**src/rtl/regfile_writeback_pkg.sv**
```systemverilog
// rtl/regfile_writeback_pkg.sv - shared types and widths for the register-file writeback stage
package regfile_writeback_pkg;

    localparam int DATA_W = 32;
    localparam int REG_AW = 5;

    typedef enum logic [1:0] {
        KIND_ALU       = 2'b00,
        KIND_LOAD      = 2'b01,
        KIND_ADDR      = 2'b10,
        KIND_LOAD_ADDR = 2'b11
    } wb_kind_e;

    typedef enum logic {
        WB_IDLE = 1'b0,
        WB_WAIT = 1'b1
    } wb_state_e;

endpackage

```
**src/rtl/regfile_writeback_forward_mux.sv**
```systemverilog
// rtl/regfile_writeback_forward_mux.sv - one decode forwarding port matched against both write ports
module wb_forward_mux #(
    parameter int DATA_W = 32,
    parameter int REG_AW = 5
) (
    input  logic [REG_AW-1:0] query,
    input  logic              wen0,
    input  logic [REG_AW-1:0] waddr0,
    input  logic [DATA_W-1:0] wdata0,
    input  logic              wen1,
    input  logic [REG_AW-1:0] waddr1,
    input  logic [DATA_W-1:0] wdata1,
    output logic              hit,
    output logic [DATA_W-1:0] data
);

    logic nonzero;
    logic hit0;
    logic hit1;

    // r0 is hardwired, so a zero query never forwards even if a port shows address 0
    assign nonzero = (query != '0);
    assign hit0    = nonzero && wen0 && (waddr0 == query);
    assign hit1    = nonzero && wen1 && (waddr1 == query);
    assign hit     = hit0 || hit1;

    always_comb begin
        data = '0;
        if (hit0) begin
            data = wdata0;
        end else if (hit1) begin
            data = wdata1;
        end
    end

endmodule

```
**src/rtl/regfile_writeback.sv**
```systemverilog
// rtl/regfile_writeback.sv - writeback stage driving both register-file write ports with forwarding
module regfile_writeback #(
    parameter int DATA_W = regfile_writeback_pkg::DATA_W,
    parameter int REG_AW = regfile_writeback_pkg::REG_AW
) (
    input  logic              clk,
    input  logic              rst_n,
    input  logic              in_valid,
    output logic              in_ready,
    input  logic [1:0]        in_kind,
    input  logic [REG_AW-1:0] in_rd,
    input  logic [DATA_W-1:0] in_result,
    input  logic [REG_AW-1:0] in_ra,
    input  logic [DATA_W-1:0] in_addr,
    input  logic              mem_rvalid,
    input  logic [DATA_W-1:0] mem_rdata,
    output logic              wen0,
    output logic [REG_AW-1:0] waddr0,
    output logic [DATA_W-1:0] wdata0,
    output logic              wen1,
    output logic [REG_AW-1:0] waddr1,
    output logic [DATA_W-1:0] wdata1,
    input  logic [REG_AW-1:0] fwd_addr0,
    input  logic [REG_AW-1:0] fwd_addr1,
    output logic              fwd_hit0,
    output logic              fwd_hit1,
    output logic [DATA_W-1:0] fwd_data0,
    output logic [DATA_W-1:0] fwd_data1,
    output logic              err_spurious
);

    import regfile_writeback_pkg::*;

    wb_state_e         state, next_state;
    wb_kind_e          kind_q;
    logic [REG_AW-1:0] rd_q;
    logic [REG_AW-1:0] ra_q;
    logic [DATA_W-1:0] addr_q;
    logic              accept_load;

    logic              nx_wen0, nx_wen1;
    logic [REG_AW-1:0] nx_waddr0, nx_waddr1;
    logic [DATA_W-1:0] nx_wdata0, nx_wdata1;

    always_ff @(posedge clk) begin
        if (!rst_n) begin
            state <= WB_IDLE;
        end else begin
            state <= next_state;
        end
    end

    always_comb begin
        next_state  = state;
        in_ready    = 1'b0;
        accept_load = 1'b0;
        nx_wen0     = 1'b0;
        nx_waddr0   = '0;
        nx_wdata0   = '0;
        nx_wen1     = 1'b0;
        nx_waddr1   = '0;
        nx_wdata1   = '0;
        case (state)
            WB_IDLE: begin
                in_ready = 1'b1;
                if (in_valid) begin
                    case (wb_kind_e'(in_kind))
                        KIND_ALU: begin
                            nx_wen0   = 1'b1;
                            nx_waddr0 = in_rd;
                            nx_wdata0 = in_result;
                        end
                        KIND_ADDR: begin
                            nx_wen1   = 1'b1;
                            nx_waddr1 = in_ra;
                            nx_wdata1 = in_addr;
                        end
                        default: begin
                            accept_load = 1'b1;
                            next_state  = WB_WAIT;
                        end
                    endcase
                end
            end
            WB_WAIT: begin
                // address update rides with its load data so it can never land first
                if (mem_rvalid) begin
                    nx_wen0    = 1'b1;
                    nx_waddr0  = rd_q;
                    nx_wdata0  = mem_rdata;
                    nx_wen1    = (kind_q == KIND_LOAD_ADDR);
                    nx_waddr1  = ra_q;
                    nx_wdata1  = addr_q;
                    next_state = WB_IDLE;
                end
            end
            default: next_state = WB_IDLE;
        endcase
        if (nx_waddr0 == '0) nx_wen0 = 1'b0;
        if (nx_waddr1 == '0) nx_wen1 = 1'b0;
        // same-register collision: load data wins over the address update
        if (nx_wen0 && nx_wen1 && (nx_waddr0 == nx_waddr1)) nx_wen1 = 1'b0;
    end

    always_ff @(posedge clk) begin
        if (!rst_n) begin
            kind_q <= KIND_ALU;
            rd_q   <= '0;
            ra_q   <= '0;
            addr_q <= '0;
        end else if (accept_load) begin
            kind_q <= wb_kind_e'(in_kind);
            rd_q   <= in_rd;
            ra_q   <= in_ra;
            addr_q <= in_addr;
        end
    end

    always_ff @(posedge clk) begin
        if (!rst_n) begin
            wen0   <= 1'b0;
            waddr0 <= '0;
            wdata0 <= '0;
            wen1   <= 1'b0;
            waddr1 <= '0;
            wdata1 <= '0;
        end else begin
            wen0   <= nx_wen0;
            waddr0 <= nx_waddr0;
            wdata0 <= nx_wdata0;
            wen1   <= nx_wen1;
            waddr1 <= nx_waddr1;
            wdata1 <= nx_wdata1;
        end
    end

    always_ff @(posedge clk) begin
        if (!rst_n) begin
            err_spurious <= 1'b0;
        end else if (mem_rvalid && (state == WB_IDLE)) begin
            err_spurious <= 1'b1;
        end
    end

    wb_forward_mux #(.DATA_W(DATA_W), .REG_AW(REG_AW)) u_fwd0 (
        .query  (fwd_addr0),
        .wen0   (wen0),
        .waddr0 (waddr0),
        .wdata0 (wdata0),
        .wen1   (wen1),
        .waddr1 (waddr1),
        .wdata1 (wdata1),
        .hit    (fwd_hit0),
        .data   (fwd_data0)
    );

    wb_forward_mux #(.DATA_W(DATA_W), .REG_AW(REG_AW)) u_fwd1 (
        .query  (fwd_addr1),
        .wen0   (wen0),
        .waddr0 (waddr0),
        .wdata0 (wdata0),
        .wen1   (wen1),
        .waddr1 (waddr1),
        .wdata1 (wdata1),
        .hit    (fwd_hit1),
        .data   (fwd_data1)
    );

endmodule

```
**config.mk**
```make
export PLATFORM = ihp-sg13g2
export DESIGN_NAME = regfile_writeback
export DESIGN_NICKNAME = d
export VERILOG_FILES = /design/src/rtl/regfile_writeback_pkg.sv /design/src/rtl/regfile_writeback_forward_mux.sv /design/src/rtl/regfile_writeback.sv
export SDC_FILE = /design/constraint.sdc
export NUM_CORES = 1
export LEC_CHECK = 0
export ABC_AREA = 1
export BUFFER_PORTS_ARGS = -buffer_cell sg13g2_buf_2
export CAP_MARGIN = 0
export CORE_ASPECT_RATIO = 1.1
export CORE_MARGIN = 20
export CORE_UTILIZATION = 45
export CTS_CLUSTER_DIAMETER = 40
export DETAILED_ROUTE_END_ITERATION = 7
export GPL_TIMING_DRIVEN = 1
export PLACE_DENSITY_LB_ADDON = 0.12
export SYNTH_ARGS = -nofsm -noshare
export SYNTH_HDL_FRONTEND = slang
export SYNTH_SLANG_ARGS = --single-unit
export TNS_END_PERCENT = 5
```
**constraint.sdc**
```tcl
create_clock -name clk -period 0.96 [get_ports clk]
set_input_delay 0.048 -clock clk [delete_from_list [all_inputs] [get_ports clk]]
set_output_delay 0.048 -clock clk [all_outputs]
set_load 0.02 [all_outputs]
```
==> results by group, run 1 <==
Logic synthesis
  – Count of different cell masters after synthesis: 27
  – Post-synthesis sequential area ratio: 0.4843
  – Syn Area/Cell: 15.45 um2
  – Cell Area, Synth: 0.01234 mm2
  – Synth Register Bits: 122
  – Cell count after synthesis: 799
  – Yosys warns: 1

Timing
  – Final Critical Period: 1560 ps
  – Final worst slack: -599.9 ps
  – Hold Slack: 50.89 ps
  – Part of the cycle the worst path needs: 1.625
  – Clock skew: 4.003 ps
  – Final hold viol count: 0
  – Max-fanout violation count: 1
  – Final setup violation count: 87
  – Max-slew violation count: 0
  – Max frequency: 641.1 MHz
  – RSZ-0062 raised after global routing: true
  – Worst slew margin: 0.9139
  – Worst-Margin Slew: 216.0 ps

GRT
  – Number of global-route vias before repair: 8,097
  – Largest net degree at the start of global routing: 17
  – Overall routing resource usage: 0.1257
  – Initial antenna violation count: 0
  – First-pass GRT wire length: 59,280 um
  – GRT overflow: 0

Clock network
  – Worst-case clock buffer depth: 3
  – Clk slew on worst S/H paths: 20 ps
  – CTS tree: done
  – H-tree Lvls: 5
  – Clock root buffer: buf_8
  – Number of buffers created by CTS: 49
  – Latest clock arrival within the worst-skew pair: 360 ps
  – Clock sinks: 122

Worst setup path
  – Flop2flop setup slack: -180 ps
  – RR Startpoint: state
  – CP max stage delay: 190 ps
  – Worst Reg2Reg Path Length in Cells: 11
  – Critical path cell sequence: buf_1 > a22oi_1 > o21ai_1 > nor2_2 > buf_4 > buf_2 > nand3_1 > a21oi_2 > buf_2
  – Most used cell, CP: buf_2
  – Worst Path Arrival: 1510 ps
  – Critical Setup Path Class: reg2out
  – Required time worst endpoint: 910 ps
  – Nature of the critical path startpoint: register
  – Slowest CP cell: dfrbpq_2
  – Reg-to-reg endpoint: wen1
  – CP max FO: 7
  – CP endpoint kind: output pin

Pwr
  – Pleak: 571.8 nW
  – VDD IR max: 22,640 uV
  – Pwr dens: 731.3 mW/mm2

Floorplan
  – Core region area: 0.02678 mm2
  – Num ports: 266
  – Die area: 0.04229 mm2
  – Die height: 213.7 um
  – Starting Density: 0.4609
  – Die X-Extent: 197.9 um
  – Std-Cell Rows: 45
  – # Taps: 0

Final layout
  – Multi-input gate area: 0.005218 mm2
  – Final Cell Area: 0.02127 mm2
  – Final Util: 0.7941
  – Area grow syn2layout: 72.29%
  – Register area: 0.005989 mm2
  – Fill cells: 1,071
  – ANT cells: 0
  – Layout Nets: 1,595
  – Share of layout cells above drive strength 1: 0.3548

Placement
  – Pre-CTS setup slack: -241.0 ps
  – Port Buffers: 265
  – GPL Wtd Cong: 0.5882
  – Post-DP HPWL: 29,880 um
  – Post-Place Cell Area: 0.01691 mm2

Drt
  – Final WL: 40,900 um
  – Via density: 5.496
  – DR DRC count: 0
  – Vias: 8,117
  – DR WL/cell: 27.69 um
  – Number of routed nets with antenna violations: 0
  – Initial DRC Count: 503
  – Initial DRT Pass Iterations: 5

Min path
  – Worst Hold Launch: in_kind[0]
  – Hold Path End: waddr1[0]
  – Hold path depth: 5
  – Hold/Removal Path Class: in2reg

Outcome
  – Status: complete, but fails checks
  – Failing checks: max-fanout violations, negative setup slack

Flow run
  – MaxCap Viol Count: 0
[synthesized netlist by cell type]
cell type | number | area [um2]
a21oi_1 | 58 | 526.2
a21oi_2 | 58 | 841.9
a22oi_1 | 67 | 726.9
buf_1 | 29 | 210.5
buf_16 | 6 | 272.2
buf_2 | 24 | 217.7
buf_4 | 2 | 29.03
buf_8 | 4 | 94.35
dfrbpq_1 | 122 | 5977
inv_1 | 58 | 315.7
inv_2 | 6 | 43.55
inv_4 | 3 | 32.66
nand2_1 | 109 | 791.1
nand2_2 | 5 | 54.43
nand2b_1 | 5 | 45.36
nand3_1 | 74 | 671.3
nand4_1 | 4 | 43.55
nor2_1 | 80 | 580.6
nor2_2 | 6 | 65.32
nor2b_1 | 10 | 90.72
nor2b_2 | 4 | 50.80
nor3_1 | 5 | 45.36
nor3_2 | 1 | 16.33
o21ai_1 | 46 | 417.3
tiehi | 1 | 7.258
xnor2_1 | 11 | 159.7
xor2_1 | 1 | 14.52
[worst max-delay path by stage]
stage                    from             to  slack [ps]  cells after the start
global route        waddr0[2]   fwd_data0[4]        -700                      9
floorplan           waddr0[3]  fwd_data1[10]        -100                     10
CTS                 waddr0[2]  fwd_data1[19]        -570                     10
finish              waddr0[2]   fwd_data0[4]        -600                      9
global placement    waddr1[2]  fwd_data0[23]        -180                      9
detailed placement      state     wdata0[24]        -240                      8
[kinds of logic (layout without fill, tap and decap cells)]
| group | after synthesis | count (layout) | share of synthesized area |
|---|---|---|---|
| other | 1 | 122 | 0.0005881 |
| AOI/OAI and AO/OA | 229 | 229 | 0.2036 |
| xor gates and xnor gates | 12 | 12 | 0.01411 |
| DFF | 122 | 122 | 0.4843 |
| and+or+nand+nor | 303 | 303 | 0.1989 |
| buffers and inverters | 132 | 689 | 0.09851 |
[worst max-delay path: cells and delay by family (launching register included)]
family | cells | cell delay [ps]
buf+inv | 4 | 450
compound gates | 3 | 280
simple gates | 2 | 240
flops | 1 | 190
[cell usage in the layout (no fill, tap or decap)]
cell type,netlist,final
a22oi_1,67,67
nor2b_1,10,7
dfrbpq_2,0,7
buf_1,29,93
buf_16,6,20
dlygate4sd3_1,0,109
inv_4,3,6
nor2_2,6,12
a21oi_1,58,55
buf_4,2,18
nor2_1,80,74
nand2_1,109,106
buf_8,4,117
nand2_2,5,8
dfrbpq_1,122,115
nor2b_2,4,7
nand3_1,74,74
nand4_1,4,4
xnor2_1,11,11
o21ai_1,46,46
inv_2,6,6
inv_1,58,61
nor3_2,1,3
xor2_1,1,1
tiehi,1,122
nand2b_1,5,5
nor3_1,5,3
a21oi_2,58,61
buf_2,24,259
[power by group]
group | switching, mW | internal, mW
Sequential | 0.0879 | 7.15
Clock | 1.96 | 4.95
Combinational | 0.673 | 0.738
Total | 2.72 | 12.8
[metal layers]
metal	up-vias	share of wire	routed length, um	track usage
Metal5	-	0	0	0
Metal4	2	0.079	3251	0.01430
Metal3	368	0.42	17170	0.1890
Metal2	3711	0.50	20480	0.3162
Metal1	4036	-	-	-
[area by class of cell]
class                   count  area share
repair buffers            567      0.3399
inverters                  67     0.01920
tie cells                 122     0.04163
clock inverters             6    0.001536
clock buffers              49     0.07073
multi-input cells         544      0.2454
flip-flops and latches    122      0.2816
[per-stage QoR]
stage | std cells | total power, mW | TNS (ps)
2_1_floorplan | 920 | 7.736 | -6235
3_3_place_gp | 1300 | 8.289 | -13620
3_5_place_dp | 1302 | 8.308 | -17540
4_1_cts | 1473 | 15.51 | -35260
5_1_grt | 1477 | 15.99 | -45570
6_report | 1477 | 15.55 | -35730
[state kept, by name, summed over array words and instances, names as in the netlist]
name,flops
addr_q,32
wdata0,32
wdata1,32
ra_q,5
rd_q,5
waddr0,5
waddr1,5
kind_q,2
err_spurious,1
state,1
wen0,1
wen1,1
[repair_timing]
item | CTS | global route
pin swaps | 15 | 16
resized for setup | 74 | 42
hold buffers | 109 | 0
endpoints found under the setup margin | 151 | 165
hold endpoints to repair | 112 | 0
setup buffers | 7 | 5
Note: power is estimated with default switching activity, not from simulation.
==> inputs of run 2 (changes only) <==
--- a/config.mk
+++ b/config.mk
@@ -13,7 +13,7 @@
 export CORE_UTILIZATION = 45
 export CTS_CLUSTER_DIAMETER = 40
 export DETAILED_ROUTE_END_ITERATION = 7
-export GPL_TIMING_DRIVEN = 1
+export GPL_TIMING_DRIVEN = 0
 export PLACE_DENSITY_LB_ADDON = 0.12
 export SYNTH_ARGS = -nofsm -noshare
 export SYNTH_HDL_FRONTEND = slang
==> run 2 against run 1 <==
- the flow finishes with violations (negative hold slack, max-fanout violations, negative setup slack)
- power grew 1.2%
- critical path type unchanged
- core utilization grew 1.2 points
- largest power group unchanged
- critical endpoint is now fwd_data1[25]
- sequential share of layout area shrank 0.43 points
==> results by group, run 2 (same netlist as run 1, synthesis figures left out) <==
Drt
  – Initial DRC Count: 629 (+25%)
  – Final WL: 43,420 um (+6.2%)
  – DR DRC count: 0 (unchanged)
  – Vias: 8,129 (+0.15%)
  – Initial DRT Pass Iterations: 5 (unchanged)
  – DR WL/cell: 30.26 um (+9.3%)
  – Number of routed nets with antenna violations: 0 (unchanged)
  – Via density: 5.665 (+3.1%)

Timing
  – Final setup violation count: 166 (+91%)
  – RSZ-0062 raised after global routing: true
  – Worst-Margin Slew: 272.5 ps (+56.51 ps)
  – Max-slew violation count: 0 (unchanged)
  – Max frequency: 583.9 MHz (-8.9%)
  – Final worst slack: -752.7 ps (-152.8 ps)
  – Worst slew margin: 0.8913 (-0.02254)
  – Final Critical Period: 1713 ps (+152.8 ps)
  – Final hold viol count: 1 (+1)
  – Hold Slack: -8.293 ps (-59.18 ps)
  – Part of the cycle the worst path needs: 1.784 (+0.1592)
  – Clock skew: 5.854 ps (+1.851 ps)
  – Max-fanout violation count: 1 (unchanged)

Clock network
  – Clk slew on worst S/H paths: 20 ps (about the same)
  – CTS tree: done
  – H-tree Lvls: 5 (unchanged)
  – Worst-case clock buffer depth: 3 (unchanged)
  – Clock root buffer: buf_8
  – Number of buffers created by CTS: 49 (unchanged)
  – Hold Buf Count CTS: 110 (+0.92%)
  – Latest clock arrival within the worst-skew pair: 370 ps (about the same)
  – Clock sinks: 122 (unchanged)

Final layout
  – Finished Layout Cells: 1,435 (-2.8%)
  – Final Cell Area: 0.02159 mm2 (+1.5%)
  – Layout Nets: 1,552 (-2.7%)
  – Final Util: 0.8061 (+0.01199)
  – Most common cell after layout, fill and taps aside: buf_2
  – Fill cells: 1,020 (-4.8%)
  – Biggest regs: addr_q (32), wdata0 (32), wdata1 (32)
  – Commonest non-fill, non-tap cells in the layout: buf_2, tiehi, dfrbpq_1
  – Multi-input gate area: 0.005244 mm2 (+0.49%)
  – ANT cells: 0 (unchanged)
  – Area grow syn2layout: 74.89%
  – Register area: 0.005988 mm2 (about the same)
  – Share of layout cells above drive strength 1: 0.3735 (+0.01875)

Worst setup path
  – CP max FO: 8 (+1)
  – Required time worst endpoint: 910 ps (about the same)
  – Flop2flop setup slack: -210 ps (-30 ps)
  – Worst Path Arrival: 1660 ps (+150 ps)
  – Reg-to-reg endpoint: wen1
  – CP endpoint kind: output pin
  – Critical Setup Path Class: reg2out
  – Nature of the critical path startpoint: register
  – Worst Reg2Reg Path Length in Cells: 12 (+1)
  – RR Startpoint: state

GRT
  – First-pass GRT wire length: 61,440 um (+3.6%)
  – Initial antenna violation count: 0 (unchanged)
  – Overall routing resource usage: 0.1330 (+0.007237)
  – GRT overflow: 0 (unchanged)
  – Number of global-route vias before repair: 7,944 (-1.9%)
  – Largest net degree at the start of global routing: 17 (unchanged)

Outcome
  – Status: complete, but fails checks
  – Failing checks: negative hold slack, max-fanout violations, negative setup slack

Floorplan
  – Die X-Extent: 197.9 um (unchanged)
  – # Taps: 0 (unchanged)
  – Die height: 213.7 um (unchanged)
  – Core region area: 0.02678 mm2 (unchanged)
  – Die area: 0.04229 mm2 (unchanged)
  – Std-Cell Rows: 45 (unchanged)
  – Num ports: 266 (unchanged)
  – Starting Density: 0.4609 (unchanged)

Pwr
  – Pwr dens: 729.0 mW/mm2 (-0.30%)
  – Pleak: 570.4 nW (-0.25%)
  – VDD IR max: 28,430 uV (+26%)

Placement
  – Port Buffers: 264 (-0.38%)
  – GPL Wtd Cong: 0.5868 (-0.24%)
  – Post-Place Cell Area: 0.01606 mm2 (-5.0%)
  – Pre-CTS setup slack: -761.8 ps (-520.9 ps)
  – Dpl cells: 1,245 (-4.4%)
  – Post-DP HPWL: 31,210 um (+4.5%)

Min path
  – Hold Path End: waddr0[0]
  – Hold/Removal Path Class: in2reg
  – Hold path depth: 4 (-1)
  – Worst Hold Launch: in_kind[0]

Flow run
  – MaxCap Viol Count: 0 (unchanged)
-- run 2: changes by cell type in the layout (fill, tap and decap cells not counted), sizes merged --
| cell | delta |
|---|---|
| buf | -43 |
| dlygate4sd3 | +1 |
-- run 2: critical path, cell delays in order, from the launching register on --
cell	delay, ps
dfrbpq_2	200
nand2b_1	80
nand4_1	150
nor2b_2	90
buf_8	100
nand2_2	100
nor2b_2	110
buf_8	100
buf_16	80
buf_16	80
a21oi_2	100
buf_8	110
-- run 2: layout make-up --
class,instances,area share
multi-input cells,544,0.2429
clock buffers,50,0.07001
inverters,67,0.01916
repair buffers,461,0.2962
plain buffers,63,0.05186
tie cells,122,0.04102
clock inverters,6,0.001513
flip-flops and latches,122,0.2774
-- run 2: timing repair --
action | 4_1_cts | 5_1_grt
pin swaps | 22 | 16
setup endpoints to repair | 183 | 178
gates resized for setup | 206 | 53
gates cloned | 0 | 0
setup buffers | 19 | 7
endpoints found under the hold margin | 114 | 2
-- run 2: worst max path at each step --
stage / from / endpoint / slack [ps] / depth (start not counted)
2_1_floorplan: waddr0[3] / fwd_data1[10] / -100 / 10
3_3_place_gp: waddr0[1] / fwd_data1[25] / -400 / 9
3_5_place_dp: state / wdata1[10] / -760 / 10
4_1_cts: waddr0[0] / fwd_data1[25] / -800 / 11
5_1_grt: waddr0[0] / fwd_data1[25] / -870 / 11
6_report: waddr0[0] / fwd_data1[25] / -750 / 11
-- run 2: per-layer routing --
| metal | vias up | GRT usage | wire [um] |
|---|---|---|---|
| Metal2 | 3747 | 0.3343 | 21460 |
| Metal3 | 413 | 0.2022 | 18670 |
| Metal4 | 15 | 0.01229 | 3193 |
| Metal5 | - | 0 | 94 |
| Metal1 | 3954 | - | - |
-- run 2: power by group --
part           internal [mW]  total [mW]  switching (mW)
registers               7.14        7.23          0.0862
logic                  0.792        1.50           0.706
clock network           4.96        7.01            2.05
total                   12.9        15.7            2.84
-- run 2: per-stage QoR --
step                setup TNS (ps)  hold slack (ps)  total power [mW]
finish                      -54860           -8.293             15.74
global route                -70170           -13.84             16.15
CTS                         -55690           -29.92             15.64
detailed placement          -93880            238.1             8.211
global placement            -43000            236.0             8.150
floorplan                    -6235            160.0             7.736
==> inputs of run 3 (changes only) <==
--- a/config.mk
+++ b/config.mk
@@ -15,6 +15,8 @@
 export DETAILED_ROUTE_END_ITERATION = 7
 export GPL_TIMING_DRIVEN = 0
 export PLACE_DENSITY_LB_ADDON = 0.12
+export SKIP_CTS_REPAIR_TIMING = 1
+export SLEW_MARGIN = 5
 export SYNTH_ARGS = -nofsm -noshare
 export SYNTH_HDL_FRONTEND = slang
 export SYNTH_SLANG_ARGS = --single-unit
==> run 3 against run 2 <==
- the flow still finishes with violations (negative hold slack, max-fanout violations, negative setup slack)
- global-route usage decreased by 1.5 points
- clock skew is 2.8 ps higher
- combinational power is 3% lower
- via count down 1.3%
- power shrank 0.26%
- core utilization down 1.4 points
- sequential share of layout area is 0.49 points higher
- non-clock buffer count fell by 10
- first-iteration DRC count shrank 16%
- final cell count fell by 0.70%
- fmax down 2.7%
- critical endpoint unchanged
- largest cell class unchanged
- largest power group unchanged
==> results by group, run 3 (same netlist as run 1, synthesis figures left out) <==
Outcome
  – Status: complete, but fails checks
  – Failing checks: negative hold slack, max-fanout violations, negative setup slack

Worst setup path
  – Critical Setup Path Class: reg2out
  – CP endpoint kind: output pin
  – CP max FO: 8 (unchanged)
  – Required time worst endpoint: 910 ps (about the same)
  – Worst Path Arrival: 1710 ps (+50 ps)
  – Nature of the critical path startpoint: register

Timing
  – Final setup violation count: 162 (-2.4%)
  – Clock skew: 8.641 ps (+2.787 ps)
  – RSZ-0062 raised after global routing: true
  – Max-fanout violation count: 1 (unchanged)
  – Max-slew violation count: 0 (unchanged)
  – Part of the cycle the worst path needs: 1.833 (+0.04896)
  – Max frequency: 568.3 MHz (-2.7%)
  – Hold Slack: -2.198 ps (+6.094 ps)
  – Worst-Margin Slew: 266.9 ps (-5.534 ps)
  – Final worst slack: -799.7 ps (-47.00 ps)
  – Final hold viol count: 1 (unchanged)
  – Worst slew margin: 0.8935 (+0.002207)
  – Setup TNS: -56,800 ps (-1940 ps)
  – Final Critical Period: 1760 ps (+47.00 ps)

Floorplan
  – Die height: 213.7 um (unchanged)
  – Num ports: 266 (unchanged)
  – Core region area: 0.02678 mm2 (unchanged)
  – Std-Cell Rows: 45 (unchanged)
  – Starting Density: 0.4609 (unchanged)
  – Die area: 0.04229 mm2 (unchanged)
  – Die X-Extent: 197.9 um (unchanged)
  – # Taps: 0 (unchanged)

Clock network
  – H-tree Lvls: 5 (unchanged)
  – CTS tree: done
  – Clk slew on worst S/H paths: 20 ps (about the same)
  – Clock root buffer: buf_8
  – Latest clock arrival within the worst-skew pair: 370 ps (about the same)
  – Number of buffers created by CTS: 49 (unchanged)
  – Clock sinks: 122 (unchanged)
  – Worst-case clock buffer depth: 3 (unchanged)

Pwr
  – Pleak: 580.1 nW (+1.7%)
  – Pwr dens: 740.4 mW/mm2 (+1.6%)
  – Comb pwr share: 0.093 (-0.002)
  – Int Power: 12.87 mW (-0.23%)
  – Flop pwr share: 0.461 (+0.002)
  – Clock Power Share: 0.446 (about the same)
  – P_sw: 2.829 mW (-0.37%)
  – Switch share: 0.1802 (-0.0002126)
  – VDD IR max: 25,520 uV (-10%)

Final layout
  – ANT cells: 0 (unchanged)
  – Finished Layout Cells: 1,425 (-0.70%)
  – Commonest non-fill, non-tap cells in the layout: buf_2, tiehi, dfrbpq_1
  – Area grow syn2layout: 71.78%
  – Most common cell after layout, fill and taps aside: buf_2
  – Biggest regs: addr_q (32), wdata0 (32), wdata1 (32)
  – Share of layout cells above drive strength 1: 0.3649 (-0.008607)
  – Layout Nets: 1,542 (-0.64%)

GRT
  – Overall routing resource usage: 0.1181 (-0.01491)
  – Number of global-route vias before repair: 7,164 (-9.8%)
  – Largest net degree at the start of global routing: 17 (unchanged)
  – Initial antenna violation count: 0 (unchanged)
  – GRT overflow: 0 (unchanged)
  – First-pass GRT wire length: 54,430 um (-11%)

Drt
  – Number of routed nets with antenna violations: 0 (unchanged)
  – Final WL: 42,700 um (-1.7%)
  – Via density: 5.632 (-0.57%)
  – Initial DRT Pass Iterations: 5 (unchanged)
  – DR DRC count: 0 (unchanged)
  – Initial DRC Count: 528 (-16%)
  – Vias: 8,026 (-1.3%)
  – DR WL/cell: 29.96 um (-0.97%)

Placement
  – GPL Wtd Cong: 0.5868 (unchanged)
  – Pre-CTS setup slack: -761.8 ps (unchanged)
  – Post-DP HPWL: 31,210 um (unchanged)
  – Port Buffers: 264 (unchanged)
  – Dpl cells: 1,245 (unchanged)

Flow run
  – MaxCap Viol Count: 0 (unchanged)

Min path
  – Hold/Removal Path Class: in2reg
run 3: cell type report:
class / count / area [um2]
Clock buffer: 50 / 1511
Fill cell: 1060 / 5577
Tie cell: 122 / 885.4
Clock inverter: 6 / 32.66
Sequential cell: 122 / 5984
Inverter: 67 / 408.2
Timing Repair Buffer: 450 / 6011
Buffer: 64 / 1139
Multi-Input combinational cell: 544 / 5231
run 3: path summary, 6_finish.rpt:
kind / start / to / slack [ps] / cells past startpoint
worst min-delay path: in_kind[0] / waddr0[0] / -2 / 4
worst max-delay path: waddr0[0] / fwd_data1[25] / -800 / 11
worst min register to register: err_spurious / err_spurious / 280 / 2
worst max register to register: state / wen1 / -210 / 12
run 3: per-stage QoR:
stage	hold slack (ps)	total power, mW	utilization	instance area (um2)
floorplan	160.0	7.736	-	13230
global placement	236.0	8.150	0.5833	15620
detailed placement	238.1	8.211	0.5998	16060
CTS	-152.2	15.18	0.6575	17610
global route	-11.80	16.11	0.7917	21200
finish	-2.198	15.70	0.7917	21200
run 3: critical path, stage by stage, from the launching register on:
cell,delay (ps)
dfrbpq_2,200
nand2b_1,70
nand4_1,170
nor2b_2,90
buf_8,100
nand2_2,110
nor2b_2,130
buf_8,100
buf_16,80
buf_16,80
a21oi_2,100
buf_8,110
run 3: per-layer routing:
metal,track usage,wire (um),vias up
Metal2,0.2846,21220,3718
Metal5,0,9,-
Metal3,0.1933,18410,364
Metal1,-,-,3942
Metal4,0.005084,3056,2
run 3: power by group through the flow:
| stage | clock (mW) | combinational [mW] | sequential, mW |
|---|---|---|---|
| final | 7.01 | 1.46 | 7.23 |
| after global routing | 7.30 | 1.56 | 7.24 |
| after CTS | 7.01 | 0.940 | 7.22 |
| after detailed placement | 0 | 0.935 | 7.28 |
| after global placement | 0 | 0.879 | 7.27 |
| after floorplan | 0 | 0.442 | 7.29 |
